`src/rtl/apb2axi_pkg.sv`:
```
// rtl/apb2axi_pkg.sv - shared widths, directory entry and issue FSM types for the gateway
package apb2axi_pkg;
  localparam int TAG_NUM    = 8;
  localparam int TAG_W      = $clog2(TAG_NUM);
  localparam int AXI_ADDR_W = 32;
  localparam int AXI_DATA_W = 32;
  localparam int AXI_ID_W   = 4;

  localparam logic [1:0] RESP_OKAY   = 2'b00;
  localparam logic [1:0] RESP_EXOKAY = 2'b01;
  localparam logic [1:0] RESP_SLVERR = 2'b10;
  localparam logic [1:0] RESP_DECERR = 2'b11;

  typedef struct packed {
    logic [AXI_ADDR_W-1:0] addr;
    logic [7:0]            len;
    logic [2:0]            size;
    logic [1:0]            burst;
    logic                  is_write;
  } directory_entry_t;

  typedef enum logic [1:0] {
    TXN_IDLE    = 2'd0,
    TXN_ADDR_RD = 2'd1,
    TXN_ADDR_WR = 2'd2
  } txn_state_e;
endpackage

```
`src/rtl/apb2axi_rsp_tracker.sv`:
```
// rtl/apb2axi_rsp_tracker.sv - R/B response handling, per-tag error accumulation, completions
module apb2axi_rsp_tracker
  import apb2axi_pkg::*;
#(
  parameter int TAG_NUM_P = TAG_NUM,
  parameter int TAG_W_P   = TAG_W
) (
  input  logic                  i_pclk,
  input  logic                  i_presetn,
  input  logic                  i_rvalid,
  output logic                  o_rready,
  input  logic [AXI_ID_W-1:0]   i_rid,
  input  logic [AXI_DATA_W-1:0] i_rdata,
  input  logic [1:0]            i_rresp,
  input  logic                  i_rlast,
  input  logic                  i_bvalid,
  input  logic [AXI_ID_W-1:0]   i_bid,
  input  logic [1:0]            i_bresp,
  output logic                  o_rd_valid,
  output logic [TAG_W_P-1:0]    o_rd_tag,
  output logic [AXI_DATA_W-1:0] o_rd_data,
  output logic                  o_rd_last,
  output logic                  o_cpl_valid,
  output logic [TAG_W_P-1:0]    o_cpl_tag,
  output logic                  o_cpl_error,
  output logic                  o_dec
);
  logic [TAG_W_P-1:0]    w_rtag;
  logic [TAG_W_P-1:0]    w_btag;
  logic                  w_r_hs;
  logic                  w_r_done;
  logic                  w_b_hs;
  logic                  w_unused_bits;
  logic [TAG_NUM_P-1:0]  r_err_acc;
  logic                  r_rd_valid;
  logic [TAG_W_P-1:0]    r_rd_tag;
  logic [AXI_DATA_W-1:0] r_rd_data;
  logic                  r_rd_last;
  logic                  r_cpl_valid;
  logic [TAG_W_P-1:0]    r_cpl_tag;
  logic                  r_cpl_error;

  // IDs carry the tag zero-extended, so only the low bits are meaningful.
  assign w_rtag        = i_rid[TAG_W_P-1:0];
  assign w_btag        = i_bid[TAG_W_P-1:0];
  assign w_unused_bits = ^{i_rid[AXI_ID_W-1:TAG_W_P], i_bid[AXI_ID_W-1:TAG_W_P], i_rresp[0], i_bresp[0]};

  // A final R beat yields to B so the single completion port never sees two at once.
  assign o_rready = !(i_bvalid && i_rvalid && i_rlast);
  assign w_r_hs   = i_rvalid && o_rready;
  assign w_r_done = w_r_hs && i_rlast;
  assign w_b_hs   = i_bvalid;
  assign o_dec    = w_r_done || w_b_hs;

  always_ff @(posedge i_pclk or negedge i_presetn) begin
    if (!i_presetn) begin
      r_err_acc   <= '0;
      r_rd_valid  <= 1'b0;
      r_rd_tag    <= '0;
      r_rd_data   <= '0;
      r_rd_last   <= 1'b0;
      r_cpl_valid <= 1'b0;
      r_cpl_tag   <= '0;
      r_cpl_error <= 1'b0;
    end else begin
      r_rd_valid  <= w_r_hs;
      r_cpl_valid <= w_b_hs || w_r_done;
      if (w_r_hs) begin
        r_rd_tag  <= w_rtag;
        r_rd_data <= i_rdata;
        r_rd_last <= i_rlast;
        if (i_rlast)         r_err_acc[w_rtag] <= 1'b0;
        else if (i_rresp[1]) r_err_acc[w_rtag] <= 1'b1;
      end
      if (w_b_hs) begin
        r_cpl_tag   <= w_btag;
        r_cpl_error <= i_bresp[1];
      end else if (w_r_done) begin
        r_cpl_tag   <= w_rtag;
        r_cpl_error <= r_err_acc[w_rtag] | i_rresp[1];
      end
    end
  end

  assign o_rd_valid  = r_rd_valid;
  assign o_rd_tag    = r_rd_tag;
  assign o_rd_data   = r_rd_data;
  assign o_rd_last   = r_rd_last;
  assign o_cpl_valid = r_cpl_valid;
  assign o_cpl_tag   = r_cpl_tag;
  assign o_cpl_error = r_cpl_error;

  a_one_cpl: assert property (@(posedge i_pclk) disable iff (!i_presetn) !(w_b_hs && w_r_done));
endmodule

```
`src/rtl/apb2axi_txn_mgr.sv`:
```
// rtl/apb2axi_txn_mgr.sv - pops pending directory entries, issues AXI AR/AW, tracks in-flight count
module apb2axi_txn_mgr
  import apb2axi_pkg::*;
#(
  parameter int TAG_NUM_P         = TAG_NUM,
  parameter int TAG_W_P           = TAG_W,
  parameter int MAX_OUTSTANDING_P = 4,
  localparam int CNT_W            = $clog2(MAX_OUTSTANDING_P + 1)
) (
  input  logic                  i_pclk,
  input  logic                  i_presetn,
  input  logic                  i_pending_valid,
  input  directory_entry_t      i_pending_entry,
  input  logic [TAG_W_P-1:0]    i_pending_tag,
  output logic                  o_pending_pop,
  output logic                  o_arvalid,
  input  logic                  i_arready,
  output logic [AXI_ADDR_W-1:0] o_araddr,
  output logic [7:0]            o_arlen,
  output logic [2:0]            o_arsize,
  output logic [1:0]            o_arburst,
  output logic [AXI_ID_W-1:0]   o_arid,
  output logic                  o_awvalid,
  input  logic                  i_awready,
  output logic [AXI_ADDR_W-1:0] o_awaddr,
  output logic [7:0]            o_awlen,
  output logic [2:0]            o_awsize,
  output logic [1:0]            o_awburst,
  output logic [AXI_ID_W-1:0]   o_awid,
  input  logic                  i_rvalid,
  output logic                  o_rready,
  input  logic [AXI_ID_W-1:0]   i_rid,
  input  logic [AXI_DATA_W-1:0] i_rdata,
  input  logic [1:0]            i_rresp,
  input  logic                  i_rlast,
  input  logic                  i_bvalid,
  output logic                  o_bready,
  input  logic [AXI_ID_W-1:0]   i_bid,
  input  logic [1:0]            i_bresp,
  output logic                  o_rd_valid,
  output logic [TAG_W_P-1:0]    o_rd_tag,
  output logic [AXI_DATA_W-1:0] o_rd_data,
  output logic                  o_rd_last,
  output logic                  o_cpl_valid,
  output logic [TAG_W_P-1:0]    o_cpl_tag,
  output logic                  o_cpl_error,
  output logic [CNT_W-1:0]      o_outstanding
);
  txn_state_e      r_state;
  logic [CNT_W-1:0] r_outstanding;
  logic            w_full;
  logic            w_pop;
  logic            w_dec;

  assign w_full        = r_outstanding >= CNT_W'(MAX_OUTSTANDING_P);
  // Gated by reset so the strobe is low immediately when reset asserts.
  assign w_pop         = i_presetn && (r_state == TXN_IDLE) && i_pending_valid && !w_full;
  assign o_pending_pop = w_pop;
  assign o_bready      = 1'b1;
  assign o_outstanding = r_outstanding;

  always_ff @(posedge i_pclk or negedge i_presetn) begin
    if (!i_presetn) begin
      r_state   <= TXN_IDLE;
      o_arvalid <= 1'b0;
      o_araddr  <= '0;
      o_arlen   <= '0;
      o_arsize  <= '0;
      o_arburst <= '0;
      o_arid    <= '0;
      o_awvalid <= 1'b0;
      o_awaddr  <= '0;
      o_awlen   <= '0;
      o_awsize  <= '0;
      o_awburst <= '0;
      o_awid    <= '0;
    end else begin
      case (r_state)
        TXN_IDLE: begin
          if (w_pop) begin
            if (i_pending_entry.is_write) begin
              r_state   <= TXN_ADDR_WR;
              o_awvalid <= 1'b1;
              o_awaddr  <= i_pending_entry.addr;
              o_awlen   <= i_pending_entry.len;
              o_awsize  <= i_pending_entry.size;
              o_awburst <= i_pending_entry.burst;
              o_awid    <= AXI_ID_W'(i_pending_tag);
            end else begin
              r_state   <= TXN_ADDR_RD;
              o_arvalid <= 1'b1;
              o_araddr  <= i_pending_entry.addr;
              o_arlen   <= i_pending_entry.len;
              o_arsize  <= i_pending_entry.size;
              o_arburst <= i_pending_entry.burst;
              o_arid    <= AXI_ID_W'(i_pending_tag);
            end
          end
        end
        TXN_ADDR_RD: begin
          if (i_arready) begin
            o_arvalid <= 1'b0;
            r_state   <= TXN_IDLE;
          end
        end
        TXN_ADDR_WR: begin
          if (i_awready) begin
            o_awvalid <= 1'b0;
            r_state   <= TXN_IDLE;
          end
        end
        default: r_state <= TXN_IDLE;
      endcase
    end
  end

  always_ff @(posedge i_pclk or negedge i_presetn) begin
    if (!i_presetn)                                     r_outstanding <= '0;
    else if (w_pop && !w_dec)                           r_outstanding <= r_outstanding + CNT_W'(1);
    else if (w_dec && !w_pop && r_outstanding != '0)    r_outstanding <= r_outstanding - CNT_W'(1);
  end

  apb2axi_rsp_tracker #(
    .TAG_NUM_P (TAG_NUM_P),
    .TAG_W_P   (TAG_W_P)
  ) u_rsp_tracker (
    .i_pclk      (i_pclk),
    .i_presetn   (i_presetn),
    .i_rvalid    (i_rvalid),
    .o_rready    (o_rready),
    .i_rid       (i_rid),
    .i_rdata     (i_rdata),
    .i_rresp     (i_rresp),
    .i_rlast     (i_rlast),
    .i_bvalid    (i_bvalid),
    .i_bid       (i_bid),
    .i_bresp     (i_bresp),
    .o_rd_valid  (o_rd_valid),
    .o_rd_tag    (o_rd_tag),
    .o_rd_data   (o_rd_data),
    .o_rd_last   (o_rd_last),
    .o_cpl_valid (o_cpl_valid),
    .o_cpl_tag   (o_cpl_tag),
    .o_cpl_error (o_cpl_error),
    .o_dec       (w_dec)
  );

  a_ar_stable: assert property (@(posedge i_pclk) disable iff (!i_presetn)
    (o_arvalid && !i_arready) |=> (o_arvalid && $stable({o_araddr, o_arlen, o_arsize, o_arburst, o_arid})));
  a_aw_stable: assert property (@(posedge i_pclk) disable iff (!i_presetn)
    (o_awvalid && !i_awready) |=> (o_awvalid && $stable({o_awaddr, o_awlen, o_awsize, o_awburst, o_awid})));
  a_no_underflow: assert property (@(posedge i_pclk) disable iff (!i_presetn)
    !(w_dec && !w_pop && r_outstanding == '0));
endmodule

```
`config.mk`:
```
export PLATFORM = ihp-sg13g2
export DESIGN_NAME = apb2axi_txn_mgr
export DESIGN_NICKNAME = d
export VERILOG_FILES = /design/src/rtl/apb2axi_pkg.sv /design/src/rtl/apb2axi_rsp_tracker.sv /design/src/rtl/apb2axi_txn_mgr.sv
export SDC_FILE = /design/constraint.sdc
export NUM_CORES = 1
export LEC_CHECK = 0
export BUFFER_PORTS_ARGS = -buffer_cell sg13g2_buf_2
export CAP_MARGIN = 10
export CELL_PAD_IN_SITES_DETAIL_PLACEMENT = 1
export CELL_PAD_IN_SITES_GLOBAL_PLACEMENT = 1
export CORE_MARGIN = 20
export CORE_UTILIZATION = 37
export CTS_CLUSTER_DIAMETER = 200
export CTS_CLUSTER_SIZE = 8
export DETAILED_ROUTE_END_ITERATION = 10
export PLACE_DENSITY_LB_ADDON = 0.1
export SLEW_MARGIN = 20
export SYNTH_ARGS = -nofsm -noshare
export SYNTH_HDL_FRONTEND = slang
export SYNTH_SLANG_ARGS = --single-unit
```
`constraint.sdc`:
```
create_clock -name i_pclk -period 1.2 [get_ports i_pclk]
set_clock_uncertainty 0.15 [all_clocks]
set_input_delay 0.12 -clock i_pclk [delete_from_list [all_inputs] [get_ports i_pclk]]
set_output_delay 0.12 -clock i_pclk [all_outputs]
set_load 0.02 [all_outputs]
```
# Word-level counts from Yosys, hierarchy flattened
# Index checks and enable logic that the tools add are counted.
op_classes:
  addsub: 2
  n_lt_le_gt_ge: 3
  eq_ne: 7
  mux: 25
  n_bitwise: 5
  reduce_logical: 29
op_table:
  columns: ["operator", "count"]
  rows:
  - ["$mux 8", 2]
  - ["$mux 3", 4]
  - ["$logic_and 1x1->1", 11]
  - ["$mux 1", 10]
  - ["$ne 2x2->1 const B", 5]
  - ["$reduce_bool 2->1", 5]
  - ["$reduce_and 3->1", 3]
  - ["$and 8x8->8", 1]
  - ["$mux 2", 4]
  - ["$not 8->8", 1]
  - ["$or 8x8->8", 1]
  - ["$reduce_and 4->1", 2]
  - ["$pmux 2 s3", 1]
  - ["$logic_not 1->1", 4]
  - ["$lt 3x4->1 const B", 1]
  - ["$pmux 1 s2", 2]
  - ["$add 3x1->3 const B", 1]
  - ["$bmux 1 s3", 1]
  - ["$demux 1 s3", 1]
  - ["$ge 3x1->1 const B", 1]
  - ["$ge 3x3->1 const B", 1]
  - ["$reduce_bool 3->1", 1]
  - ["$sub 3x1->3 const B", 1]
  - ["$eq 2x1->1 const B", 1]
  - ["6 further kinds", 6]
totals:
  ff_bits: 153
  input_bits: 101

# Depth between registers and ports, before layout
# Gate-level depths: netlist of run 1.
logic_depth:
  ltp_word: 10
  ltp_mapped: 7
  depth_no_buf: 5

# Cells and area by module
# A second synthesis of run 1 with hierarchy kept.
unflattened:
  cells_unflattened: 405
  area_unflattened_um2: 11147.4
modules_own_cells:
  columns: ["module", "instances", "cells_per_inst", "area_each_um2", "seq_area_each_um2"]
  rows:
  - ["apb2axi_txn_mgr", 1, 250, 7321.0, 5045.8]
  - ["apb2axi_rsp_tracker", 1, 155, 3826.5, 2449.4]

# Worst setup path after synthesis of run 1
# OpenSTA, ideal clock, no wires.
synth_path:
  kind: "register -> register"
  from: "reg r_outstanding[2], in the netlist o_outstanding[2]"
  to: "reg o_araddr[22]"
  arrival_time_ps: 1186
  t_required_ps: 927
  slack_ps: -260
  stages_incl_launch_ff: 6
  period_less_slack_ps: 1460
  cell_sequence: "dfrbpq_1 > nor4_2 > nor2b_2 > buf_8 > buf_16 > mux2_2"
synth_via:
  elab_chain_cells: 4
synth_rtl:
  columns: ["element", "line", "text"]
  rows:
  - ["from (decl)", "apb2axi_txn_mgr.sv:50", "logic [CNT_W-1:0] r_outstanding;"]
  - ["from (signal assigned)", "apb2axi_txn_mgr.sv:119", "else if (w_pop && !w_dec) r_outstanding <= r_outstanding + CNT_W'(1);"]
  - ["from (signal assigned)", "apb2axi_txn_mgr.sv:120", "else if (w_dec && !w_pop && r_outstanding != '0) r_outstanding <= r_outstanding - CNT_W'(1);"]
  - ["$ge 3x3->1", "apb2axi_txn_mgr.sv:55", "assign w_full = r_outstanding >= CNT_W'(MAX_OUTSTANDING_P);"]
  - ["$logic_not 1->1", "apb2axi_txn_mgr.sv:57", "assign w_pop = i_presetn && (r_state == TXN_IDLE) && i_pending_valid && !w_full;"]
  - ["$logic_and 1x1->1", "apb2axi_txn_mgr.sv:57", null]
  - ["net o_pending_pop", "apb2axi_txn_mgr.sv:15", "output logic o_pending_pop,"]
  - ["$reduce_and 3->1 (no line)", null, null]
  - ["to (signal assigned)", "apb2axi_txn_mgr.sv:92", "o_araddr <= i_pending_entry.addr;"]
  - ["to (decl)", "apb2axi_txn_mgr.sv:18", "output logic [AXI_ADDR_W-1:0] o_araddr,"]
# The timed path passes the listed nets, and every way through them passes these cells.
# A chain may end at the register's enable or synchronous reset.

# Worst setup path after layout of run 1
layout_path:
  from: "reg r_state[1]"
  to: "reg o_arlen[4]"
layout_via:
  elab_chain_cells: 5
layout_rtl:
  columns: ["element", "line", "text"]
  rows:
  - ["from (decl)", "apb2axi_txn_mgr.sv:49", "txn_state_e r_state;"]
  - ["from (signal assigned)", "apb2axi_txn_mgr.sv:64", "r_state <= TXN_IDLE;"]
  - ["from (signal assigned)", "apb2axi_txn_mgr.sv:82", "r_state <= TXN_ADDR_WR;"]
  - ["from (signal assigned)", "apb2axi_txn_mgr.sv:90", "r_state <= TXN_ADDR_RD;"]
  - ["$logic_not 2->1 *", "apb2axi_txn_mgr.sv:57, apb2axi_txn_mgr.sv:78", null]
  - ["$logic_and 1x1->1 (3 in series)", "apb2axi_txn_mgr.sv:57", null]
  - ["$reduce_and 3->1 (no line) *", null, null]
  - ["to (signal assigned)", "apb2axi_txn_mgr.sv:93", "o_arlen <= i_pending_entry.len;"]
  - ["to (decl)", "apb2axi_txn_mgr.sv:19", "output logic [7:0] o_arlen,"]
# Mark *: on every way between the ends. The rest lies on a longest branch, timed or not.

==> key figures, run 1 <==
Power
  • Clock power frac: 0.289
  • Pwr Total: 0.0197 W
  • Power Internal: 0.0153 W
  • Comb power frac: 0.217
  • IR drop worst, VDD: 0.00827 V
  • Psw: 0.00444 W
  • Net Sw Frac: 0.225
  • Pwr dens: 1130 nW/µm²
  • P_leak: 879 nW
  • Reg power frac: 0.495

Final layout
  • Area of the multi-input gates: 3320 µm²
  • FF/Latch Area: 7500 µm²
  • Fill cells: 1678
  • Share of layout cells above drive strength 1: 0.435
  • Fin nets: 944
  • Most frequent cells in the layout: buf_2, dfrbpq_1, mux2_1, dlygate4sd3_1, buf_8
  • Area grow syn2layout: 54.2%
  • Commonest non-fill, non-tap cell in the layout: buf_2
  • Antenna diodes: 0

Flow run
  • # Max-Cap Violations: 0

Routing
  • Metal2 WL: 15.8 mm
  • Detailed-route via count: 4648
  • First-pass DRT Iterations: 4
  • Top sig layer: Metal4
  • Metal4 WL: 165 µm
  • 1st-iter DRT viols: 123
  • Routed WL: 29.6 mm
  • DR WL Metal3: 13.7 mm
  • DRC: 0
  • Drt via density: 5.48
  • Wirelength per Cell: 34.9 µm
  • Post-route ant nets: 0

Timing
  • Pins over their fanout limit: 1
  • Tcrit/Tclk final: 1.07
  • Max Fclk: 776 MHz
  • Max Transition Viols Final: 0
  • Slew @ Worst Pin: 0.248 ns
  • Slew margin rel.: 0.901
  • Final hold viol count: 0
  • # setup viols final: 97
  • Final Worst Setup Slack: -0.0887 ns
  • Crit path time final: 1.29 ns
  • Unrepaired setup endpoints after global routing: true

Hold path
  • Worst Hold Class: in -> reg
  • Hold path start: i_bvalid

Yosys
  • Area leader, netlist: dfrbpq_1
  • Count of different cell masters after synthesis: 29
  • Synth area leaders: dfrbpq_1, mux2_1, mux2_2
  • Avg Inst Size Synth: 28.4 µm²
  • Register bit count reported by yosys: 153
  • Yosys warnings: 1
  • Mapped Area: 11300 µm²
  • Cells after Synth: 399
  • Post-synthesis sequential area ratio: 0.661
  • Top cell type's share of synthesized area: 0.661

Setup path
  • Worst setup path class: reg -> reg
  • Critical path required time: 1.30 ns
  • Element type at the critical path end: flip-flop
  • CP startpoint kind: flip-flop
  • Crit path max fanout: 8
  • Critical R2R Launch: r_state[1]$_DFFE_PN0P_
  • WP data arrival: 1.38 ns
  • CP Launch Point: r_state[1]$_DFFE_PN0P_

Placement
  • GP Congestion: 0.621
  • Buffers on Ports: 241
  • Worst slack, placed: -0.0850 ns
  • Post-DP HPWL: 21.5 mm

Global route
  • GR Overflow Total: 0
  • First-pass GRT wire length: 42.6 mm
  • Gr usage total: 0.0834
  • Initial antenna violation count: 0
  • Largest net degree at the start of global routing: 17
  • Vias in the first global route: 5411

Clock tree
  • H-tree depth: 5
  • CTS Root Cell: buf_8
  • CTS max path bufs: 3
  • Worst-path clk slew: 0.02 ns
  • Clock Latency Late Sink: 0.36 ns
  • CTS buffer count: 49
  • CTS tree: done
  • Clock Sink Count: 153

Floorplan
  • Initial core utilization: 0.382
  • Num rows: 45
  • Die Wd: 215 µm
  • N_taps: 0
  • Core area: 29700 µm²
  • DIE AREA: 46300 µm²
  • Die height: 215 µm
  • Top-Level Pins: 249

Run status
  • Violated checks: max-fanout violations, negative setup slack
  • Status: complete, but fails checks
[logic make-up (layout without fill, tap and decap cells)]
| family | after synthesis | after routing | synth area share |
|---|---|---|---|
| DFF | 153 | 153 | 0.661 |
| muxes | 145 | 145 | 0.237 |
| and+or+nand+nor | 46 | 46 | 0.0363 |
| buffers and inverters | 33 | 481 | 0.0467 |
| AOI/OAI and AO/OA | 19 | 19 | 0.0165 |
| other | 2 | 3 | 0.00128 |
| xor gates and xnor gates | 1 | 1 | 0.00128 |
[critical path, cell delays in order, from the launching register on]
cell,delay [ns]
dfrbpq_2,0.19
nor4_2,0.18
buf_1,0.11
nor2b_2,0.15
buf_8,0.13
buf_16,0.09
mux2_2,0.17
[power by group through the flow]
stage	clock (W)	combinational, W	sequential [W]
global route	0.00600	0.00454	0.00991
detailed placement	0	0.00394	0.00977
global placement	0	0.00387	0.00977
floorplan	0	0.00125	0.0105
finish	0.00569	0.00427	0.00976
CTS	0.00576	0.00418	0.00976
[sequential cells by signal, summed over array words and instances (netlist names), 2 cells and up]
signal and count:
o_awsize 3, o_awlen 8, r_state 2, o_outstanding 3
o_arburst 2, o_arsize 3, o_awid 3, o_araddr 32
u_rsp_tracker.o_rd_data 32, o_awburst 2, o_arid 3, u_rsp_tracker.o_cpl_tag 3
o_arlen 8, o_awaddr 32, u_rsp_tracker.o_rd_tag 3, u_rsp_tracker.r_err_acc 8
[timing repair]
| item | 4_1_cts | 5_1_grt |
|---|---|---|
| setup buffers | 4 | 9 |
| endpoints found under the hold margin | 149 | 0 |
| hold buffers | 99 | 0 |
| pin swaps | 1 | 4 |
| resized for setup | 11 | 25 |
| setup endpoints to repair | 18 | 104 |
[area by class of cell]
cell class              count  share of cell area
tie cells                   3             0.00124
clock buffers              49              0.0860
repair buffers            418               0.290
inverters                   7             0.00228
clock inverters             7             0.00218
multi-input cells         211               0.190
flip-flops and latches    153               0.429
[layer usage]
metal | track usage | vias up
Metal5 | 0 | -
Metal4 | 0.000868 | 0
Metal3 | 0.139 | 16
Metal1 | - | 2416
Metal2 | 0.201 | 2216
[cells in the mapped netlist, drive strengths merged]
cell / n
a21oi: 10
a221oi: 2
a22oi: 2
and2: 1
buf: 26
dfrbpq: 153
inv: 7
mux2: 145
nand2: 13
nand2b: 6
nand3: 7
nand4: 1
nor2: 7
nor2b: 7
nor3: 1
nor4: 1
o21ai: 5
or3: 2
tiehi: 1
tielo: 1
xnor2: 1
[stage by stage]
step	hold slack, ns	cells	setup TNS, ns	util	instance area (µm²)
floorplan	0.0389	400	-13.85	-	11400
global placement	0.112	679	-2.81	0.465	13800
detailed placement	0.131	680	-4.34	0.465	13800
CTS	0.0237	839	-1.84	0.576	17100
global route	0.0465	848	-10.61	0.589	17500
finish	0.0374	848	-6.14	0.589	17500
[final timing paths]
| check | depth (start not counted) | slack, ns | end |
|---|---|---|---|
| min in group asynchronous | 3 | 0.06 | o_araddr[25]$_DFFE_PN0P_ |
| min | 4 | 0.04 | u_rsp_tracker.o_rd_valid$_DFF_PN0_ |
| min reg2reg | 2 | 0.16 | o_awvalid$_DFFE_PN0P_ |
| max reg2reg | 6 | -0.09 | o_arlen[4]$_DFFE_PN0P_ |
| max | 6 | -0.09 | o_arlen[4]$_DFFE_PN0P_ |
| max in group asynchronous | 5 | 0.26 | o_arlen[4]$_DFFE_PN0P_ |
Note: power is estimated with default switching activity, not from simulation.
==> run 2: changes to the inputs <==
--- a/config.mk
+++ b/config.mk
@@ -15,6 +15,8 @@
 export CTS_CLUSTER_SIZE = 8
 export DETAILED_ROUTE_END_ITERATION = 10
 export PLACE_DENSITY_LB_ADDON = 0.1
+export REMOVE_ABC_BUFFERS = 1
+export SKIP_LAST_GASP = 1
 export SLEW_MARGIN = 20
 export SYNTH_ARGS = -nofsm -noshare
 export SYNTH_HDL_FRONTEND = slang
==> run 2 against run 1 <==
  * The flow still finishes with violations (max-fanout violations, negative setup slack)
  * Non-clock buffer count up 12
  * Combinational power up 2%
  * Wire length up 0.85%
  * Global-route usage up 0.15 points
  * Via count up 1.8%
  * Sequential share of layout area down 0.67 points
  * Clock-buffer cell count unchanged
  * Hold slack worse by 0.020 ns
  * Sequential cell count unchanged
  * Maximum frequency up 3.5%
  * Largest power group unchanged
  * Register-to-register slack better by 0.04 ns
==> key figures, run 2 (same netlist as run 1, synthesis figures left out) <==
Timing
  • Final Worst Setup Slack: -0.0446 ns (+0.0441 ns)
  • Slew @ Worst Pin: 0.301 ns (+0.0526 ns)
  • Slew margin rel.: 0.880 (-0.0210)
  • Max Transition Viols Final: 0 (unchanged)
  • Crit path time final: 1.24 ns (-0.0441 ns)
  • Final hold viol count: 0 (unchanged)
  • Unrepaired setup endpoints after global routing: true
  • # setup viols final: 28 (-71%)
  • Max Fclk: 803 MHz (+3.5%)
  • Tcrit/Tclk final: 1.04 (-0.0367)
  • Pins over their fanout limit: 1 (unchanged)

Placement
  • Post-DP HPWL: 21.6 mm (+0.40%)
  • Placed Instance Area: 13800 µm² (+0.20%)
  • GP Congestion: 0.554 (-11%)
  • Buffers on Ports: 241 (unchanged)

Global route
  • Gr usage total: 0.0849 (+0.00149)
  • First-pass GRT wire length: 43.1 mm (+1.3%)
  • GR Overflow Total: 0 (unchanged)
  • Largest net degree at the start of global routing: 17 (unchanged)
  • Initial antenna violation count: 0 (unchanged)
  • Vias in the first global route: 5430 (+0.35%)

Setup path
  • Critical path required time: 0.93 ns (-0.37 ns)
  • Family with the most delay on the worst path: buffers and inverters
  • WP data arrival: 0.97 ns (-0.41 ns)
  • Largest stage delay, worst path: 0.18 ns (about the same)
  • Crit path max fanout: 2 (-6)
  • Slowest cell on crit path: dfrbpq_2
  • CP startpoint kind: flip-flop
  • Crit path cell chain: nor4_2 > buf_2 > buf_8 > buf_16
  • Worst setup path class: reg -> out
  • Element type at the critical path end: output pin
  • WP buf/inv: 3 (unchanged)

Floorplan
  • Die Wd: 215 µm (unchanged)
  • Num rows: 45 (unchanged)
  • DIE AREA: 46300 µm² (unchanged)
  • Initial core utilization: 0.382 (unchanged)
  • Top-Level Pins: 249 (unchanged)
  • Core area: 29700 µm² (unchanged)
  • Die height: 215 µm (unchanged)
  • N_taps: 0 (unchanged)

Run status
  • Violated checks: max-fanout violations, negative setup slack
  • Status: complete, but fails checks

Clock tree
  • CTS buffer count: 49 (unchanged)
  • Worst-path clk slew: 0.03 ns (about the same)
  • Clock Sink Count: 153 (unchanged)
  • CTS tree: done
  • Clock Latency Late Sink: 0.37 ns (about the same)
  • CTS max path bufs: 3 (unchanged)
  • H-tree depth: 5 (unchanged)
  • CTS Root Cell: buf_8

Final layout
  • Commonest non-fill, non-tap cell in the layout: buf_2
  • Area grow syn2layout: 56.6%
  • Cell area after layout: 17800 µm² (+1.6%)
  • Most frequent cells in the layout: buf_2, dfrbpq_1, mux2_1, dlygate4sd3_1, buf_8
  • Fin nets: 956 (+1.3%)
  • Final Util: 0.598 (+0.00916)
  • Share of layout cells above drive strength 1: 0.428 (-0.00723)
  • Antenna diodes: 0 (unchanged)

Flow run
  • # Max-Cap Violations: 0 (unchanged)

Routing
  • Metal2 WL: 16.9 mm (+7.2%)
  • 1st-iter DRT viols: 146 (+19%)
  • DRC: 0 (unchanged)
  • First-pass DRT Iterations: 4 (unchanged)
  • Detailed-route via count: 4733 (+1.8%)
  • DR WL Metal3: 12.7 mm (-7.0%)
  • Drt via density: 5.50 (+0.41%)
  • Top sig layer: Metal4
  • Metal4 WL: 247 µm (+50%)
  • Post-route ant nets: 0 (unchanged)
  • Routed WL: 29.8 mm (+0.85%)
  • Wirelength per Cell: 34.7 µm (-0.56%)

Hold path
  • Worst Hold Class: in -> async

Power
  • IR drop worst, VDD: 0.0227 V (+170%)
  • Pwr dens: 1120 nW/µm² (-1.0%)
  • P_leak: 871 nW (-0.92%)
run 2: changes by cell type in the layout (fill, tap and decap cells not counted):
cell	before	now
a21oi_1	8	9
a21oi_2	2	1
buf_1	41	45
buf_16	25	30
buf_2	246	247
buf_4	3	1
buf_8	53	50
dfrbpq_1	151	152
dfrbpq_2	2	1
dlygate4sd3_1	99	106
run 2: layout make-up:
class | instances | area [µm²]
sequential | 153 | 7500
tie | 3 | 21.8
multi-input combinational | 211 | 3310
inverter | 7 | 39.9
clock buffer | 49 | 1500
timing repair buffer | 430 | 5350
clock inverter | 7 | 38.1
fill | 1656 | 12000
run 2: routing by layer:
layer   vias to the layer above  global-route usage
Metal5                        -                   0
Metal4                        0                   0
Metal3                       20               0.130
Metal2                     2270               0.219
Metal1                     2443                   -
run 2: path summary, 6_finish.rpt:
path                       cells after the start  slack [ns]                                    end                    from
setup / recovery                               4       -0.04                          o_pending_pop  r_state[1]$_DFFE_PN0P_
hold / removal                                 3        0.02               o_araddr[24]$_DFFE_PN0P_               i_presetn
setup reg to reg                               7       -0.04           o_outstanding[1]$_DFFE_PN0P_  r_state[1]$_DFFE_PN0P_
hold reg to reg                                2        0.16                  o_awvalid$_DFFE_PN0P_   o_awvalid$_DFFE_PN0P_
max in group asynchronous                      5        0.33               o_araddr[17]$_DFFE_PN0P_               i_presetn
min in group i_pclk                            6        0.03  u_rsp_tracker.o_cpl_error$_DFFE_PN0P_                 i_rlast
run 2: where the power goes:
| group | switching (W) | internal, W |
|---|---|---|
| clock network | 0.00177 | 0.00397 |
| logic | 0.00208 | 0.00226 |
| registers | 0.000649 | 0.00909 |
run 2: per-stage QoR:
step	hold WS [ns]	TNS, ns	worst slack [ns]	cells	total power, W
floorplan	0.0389	-130.57	-1.23	374	0.0117
global placement	0.116	-2.43	-0.0639	687	0.0137
detailed placement	0.115	-5.27	-0.101	687	0.0137
CTS	0.000565	-1.49	-0.0556	855	0.0198
global route	0.0177	-4.92	-0.115	860	0.0206
finish	0.0176	-0.545	-0.0446	860	0.0198
run 2: worst reg2reg max path, delay by kind of cell, from the launching register on:
| kind | cells | stage delay [ns] |
|---|---|---|
| buffers and inverters | 3 | 0.30 |
| AO/OA/AOI/OAI | 1 | 0.10 |
| AND/OR/NAND/NOR | 3 | 0.38 |
| flip-flops | 1 | 0.18 |
run 2: repair_timing:
action / CTS / global route
pin swaps: 1 / 1
resized for setup: 10 / 39
endpoints found under the setup margin: 58 / 96
hold endpoints to repair: 152 / 0
setup buffers: 6 / 5
hold buffers: 106 / 0
==> run 3: changes to the inputs <==
--- a/config.mk
+++ b/config.mk
@@ -9,7 +9,7 @@
 export CAP_MARGIN = 10
 export CELL_PAD_IN_SITES_DETAIL_PLACEMENT = 1
 export CELL_PAD_IN_SITES_GLOBAL_PLACEMENT = 1
-export CORE_MARGIN = 20
+export CORE_MARGIN = 30
 export CORE_UTILIZATION = 37
 export CTS_CLUSTER_DIAMETER = 200
 export CTS_CLUSTER_SIZE = 8
==> run 3 against run 2 <==
  * Highest routed layer unchanged
  * Sequential cell count unchanged
  * Combinational power is 0.9% lower
  * Critical path depth grew 3
  * Setup slack better by 0.018 ns
  * The run still ends with max-fanout violations, negative setup slack unresolved
==> key figures, run 3 (same netlist as run 1, synthesis figures left out) <==
Power
  • Psw: 0.00445 W (-1.0%)
  • Net Sw Frac: 0.226 (-0.00104)
  • P_leak: 918 nW (+5.4%)
  • Pwr dens: 1130 nW/µm² (+1.2%)
  • Clock power frac: 0.289 (about the same)
  • Power Internal: 0.0153 W (-0.40%)
  • IR drop worst, VDD: 0.0136 V (-40%)
  • Reg power frac: 0.493 (+0.002)
  • Comb power frac: 0.218 (about the same)

Routing
  • Detailed-route via count: 4718 (-0.32%)
  • Post-route ant nets: 0 (unchanged)
  • Routed WL: 30.9 mm (+3.6%)
  • Metal4 WL: 265 µm (+7.3%)
  • DRC: 0 (unchanged)
  • DR WL Metal3: 13.4 mm (+5.4%)
  • Wirelength per Cell: 36.2 µm (+4.4%)
  • 1st-iter DRT viols: 202 (+38%)
  • Drt via density: 5.52 (+0.38%)
  • First-pass DRT Iterations: 4 (unchanged)
  • Metal2 WL: 17.3 mm (+2.2%)

Floorplan
  • Top-Level Pins: 249 (unchanged)
  • Initial core utilization: 0.373 (-0.00829)
  • Die height: 235 µm (+9.3%)
  • Core area: 30400 µm² (+2.2%)
  • N_taps: 0 (unchanged)
  • Num rows: 46 (+2.2%)
  • Die Wd: 235 µm (+9.3%)
  • DIE AREA: 55300 µm² (+19%)

Timing
  • TNS Setup: -0.542 ns (+0.00367 ns)
  • # setup viols final: 45 (+61%)
  • Hold WS: 0.0173 ns (-0.000323 ns)
  • Crit path time final: 1.23 ns (-0.0177 ns)
  • Max Fclk: 815 MHz (+1.4%)
  • Tcrit/Tclk final: 1.02 (-0.0148)
  • Slew @ Worst Pin: 0.238 ns (-0.0627 ns)
  • Max Transition Viols Final: 0 (unchanged)
  • Slew margin rel.: 0.905 (+0.0250)
  • Pins over their fanout limit: 1 (unchanged)
  • Unrepaired setup endpoints after global routing: true
  • Final hold viol count: 0 (unchanged)
  • Final Worst Setup Slack: -0.0269 ns (+0.0177 ns)

Final layout
  • Antenna diodes: 0 (unchanged)
  • Share of layout cells above drive strength 1: 0.426 (-0.00168)
  • Area grow syn2layout: 54.0%
  • Fin nets: 950 (-0.63%)
  • Fill cells: 1742 (+5.2%)
  • Cell area after layout: 17500 µm² (-1.7%)
  • Commonest non-fill, non-tap cell in the layout: buf_2
  • Most frequent cells in the layout: buf_2, dfrbpq_1, mux2_1, dlygate4sd3_1, buf_8

Clock tree
  • H-tree depth: 5 (unchanged)
  • CTS Root Cell: buf_8
  • Clock Latency Late Sink: 0.37 ns (about the same)
  • CTS buffer count: 49 (unchanged)
  • CTS tree: done
  • Worst-path clk slew: 0.03 ns (about the same)
  • CTS max path bufs: 3 (unchanged)
  • Clock Sink Count: 153 (unchanged)

Setup path
  • Crit path cell chain: nor4_2 > buf_2 > nand2_2 > buf_8 > buf_16 > buf_16 > mux2_1
  • Slowest cell on crit path: dfrbpq_2
  • WP data arrival: 1.32 ns (+0.35 ns)
  • Crit path max fanout: 8 (+6)
  • Crit path top cell by count: buf_16
  • Largest stage delay, worst path: 0.18 ns (about the same)
  • Worst setup path class: reg -> reg
  • CP startpoint kind: flip-flop
  • Critical path required time: 1.30 ns (+0.37 ns)
  • Element type at the critical path end: flip-flop

Global route
  • First-pass GRT wire length: 43.9 mm (+1.9%)
  • Vias in the first global route: 5403 (-0.50%)
  • Largest net degree at the start of global routing: 17 (unchanged)
  • GR Overflow Total: 0 (unchanged)
  • Gr usage total: 0.0733 (-0.0116)
  • Initial antenna violation count: 0 (unchanged)

Placement
  • Post-DP HPWL: 23.9 mm (+11%)
  • Worst slack, placed: -0.170 ns (-0.0682 ns)
  • GP Congestion: 0.568 (+2.6%)
  • Placed Instance Area: 13800 µm² (-0.10%)
  • Buffers on Ports: 241 (unchanged)

Run status
  • Status: complete, but fails checks
  • Violated checks: max-fanout violations, negative setup slack

Hold path
  • Worst Hold Class: in -> reg

Flow run
  • # Max-Cap Violations: 0 (unchanged)
run 3: cell count changes in the layout (fill, tap and decap cells not counted):
cell,before,now
a21oi_1,9,10
a21oi_2,1,0
buf_1,45,47
buf_16,30,25
buf_2,247,250
buf_4,1,2
buf_8,50,48
dlygate4sd3_1,106,101
run 3: final timing paths:
check / start / endpoint / slack [ns] / cells past startpoint
max: r_state[1]$_DFFE_PN0P_ / o_awaddr[30]$_DFFE_PN0P_ / -0.03 / 7
min: i_rid[2] / u_rsp_tracker.r_err_acc[1]$_DFFE_PN0P_ / 0.02 / 4
max reg2reg: r_state[1]$_DFFE_PN0P_ / o_awaddr[30]$_DFFE_PN0P_ / -0.03 / 7
min reg2reg: o_awaddr[29]$_DFFE_PN0P_ / o_awaddr[29]$_DFFE_PN0P_ / 0.16 / 1
max in group asynchronous: i_presetn / o_awaddr[20]$_DFFE_PN0P_ / 0.31 / 5
min in group asynchronous: i_presetn / u_rsp_tracker.o_rd_data[0]$_DFFE_PN0P_ / 0.04 / 3
run 3: repair_timing:
| item | CTS | global route |
|---|---|---|
| setup buffers | 5 | 12 |
| pin swaps | 2 | 1 |
| hold buffers | 101 | 0 |
| cloned | 0 | 0 |
| endpoints found under the setup margin | 41 | 96 |
| resized for setup | 16 | 23 |
| endpoints found under the hold margin | 153 | 0 |
run 3: cell type report:
class	instances	area [µm²]	share of cell area
clock buffer	49	1500	0.0862
timing repair buffer	424	5050	0.289
multi-input combinational	211	3310	0.189
sequential	153	7500	0.429
inverter	7	39.9	0.00229
clock inverter	7	38.1	0.00218
tie	3	21.8	0.00125
run 3: power by group through the flow:
stage	clock [W]	sequential, W	combinational (W)
floorplan	0	0.0105	0.00119
global placement	0	0.00977	0.00401
detailed placement	0	0.00978	0.00404
CTS	0.00577	0.00975	0.00432
global route	0.00600	0.00989	0.00460
finish	0.00569	0.00972	0.00430
run 3: per-layer routing:
metal   up-vias  share of wire  GRT usage
Metal1     2419              -          -
Metal2     2264           0.56      0.185
Metal3       35           0.43      0.115
Metal4        0         0.0086    0.00111
Metal5        -              0          0
run 3: critical path: cells and delay by family (launching register included):
family	cells	cell delay [ns]
flip-flops	1	0.18
buffers and inverters	4	0.39
AND/OR/NAND/NOR	2	0.24
multiplexers	1	0.14
run 3: per-stage QoR:
step	util	cells	total power, W
CTS	0.567	844	0.0198
global route	0.575	854	0.0205
global placement	0.455	682	0.0138
detailed placement	0.455	682	0.0138
finish	0.575	854	0.0197
floorplan	-	374	0.0117
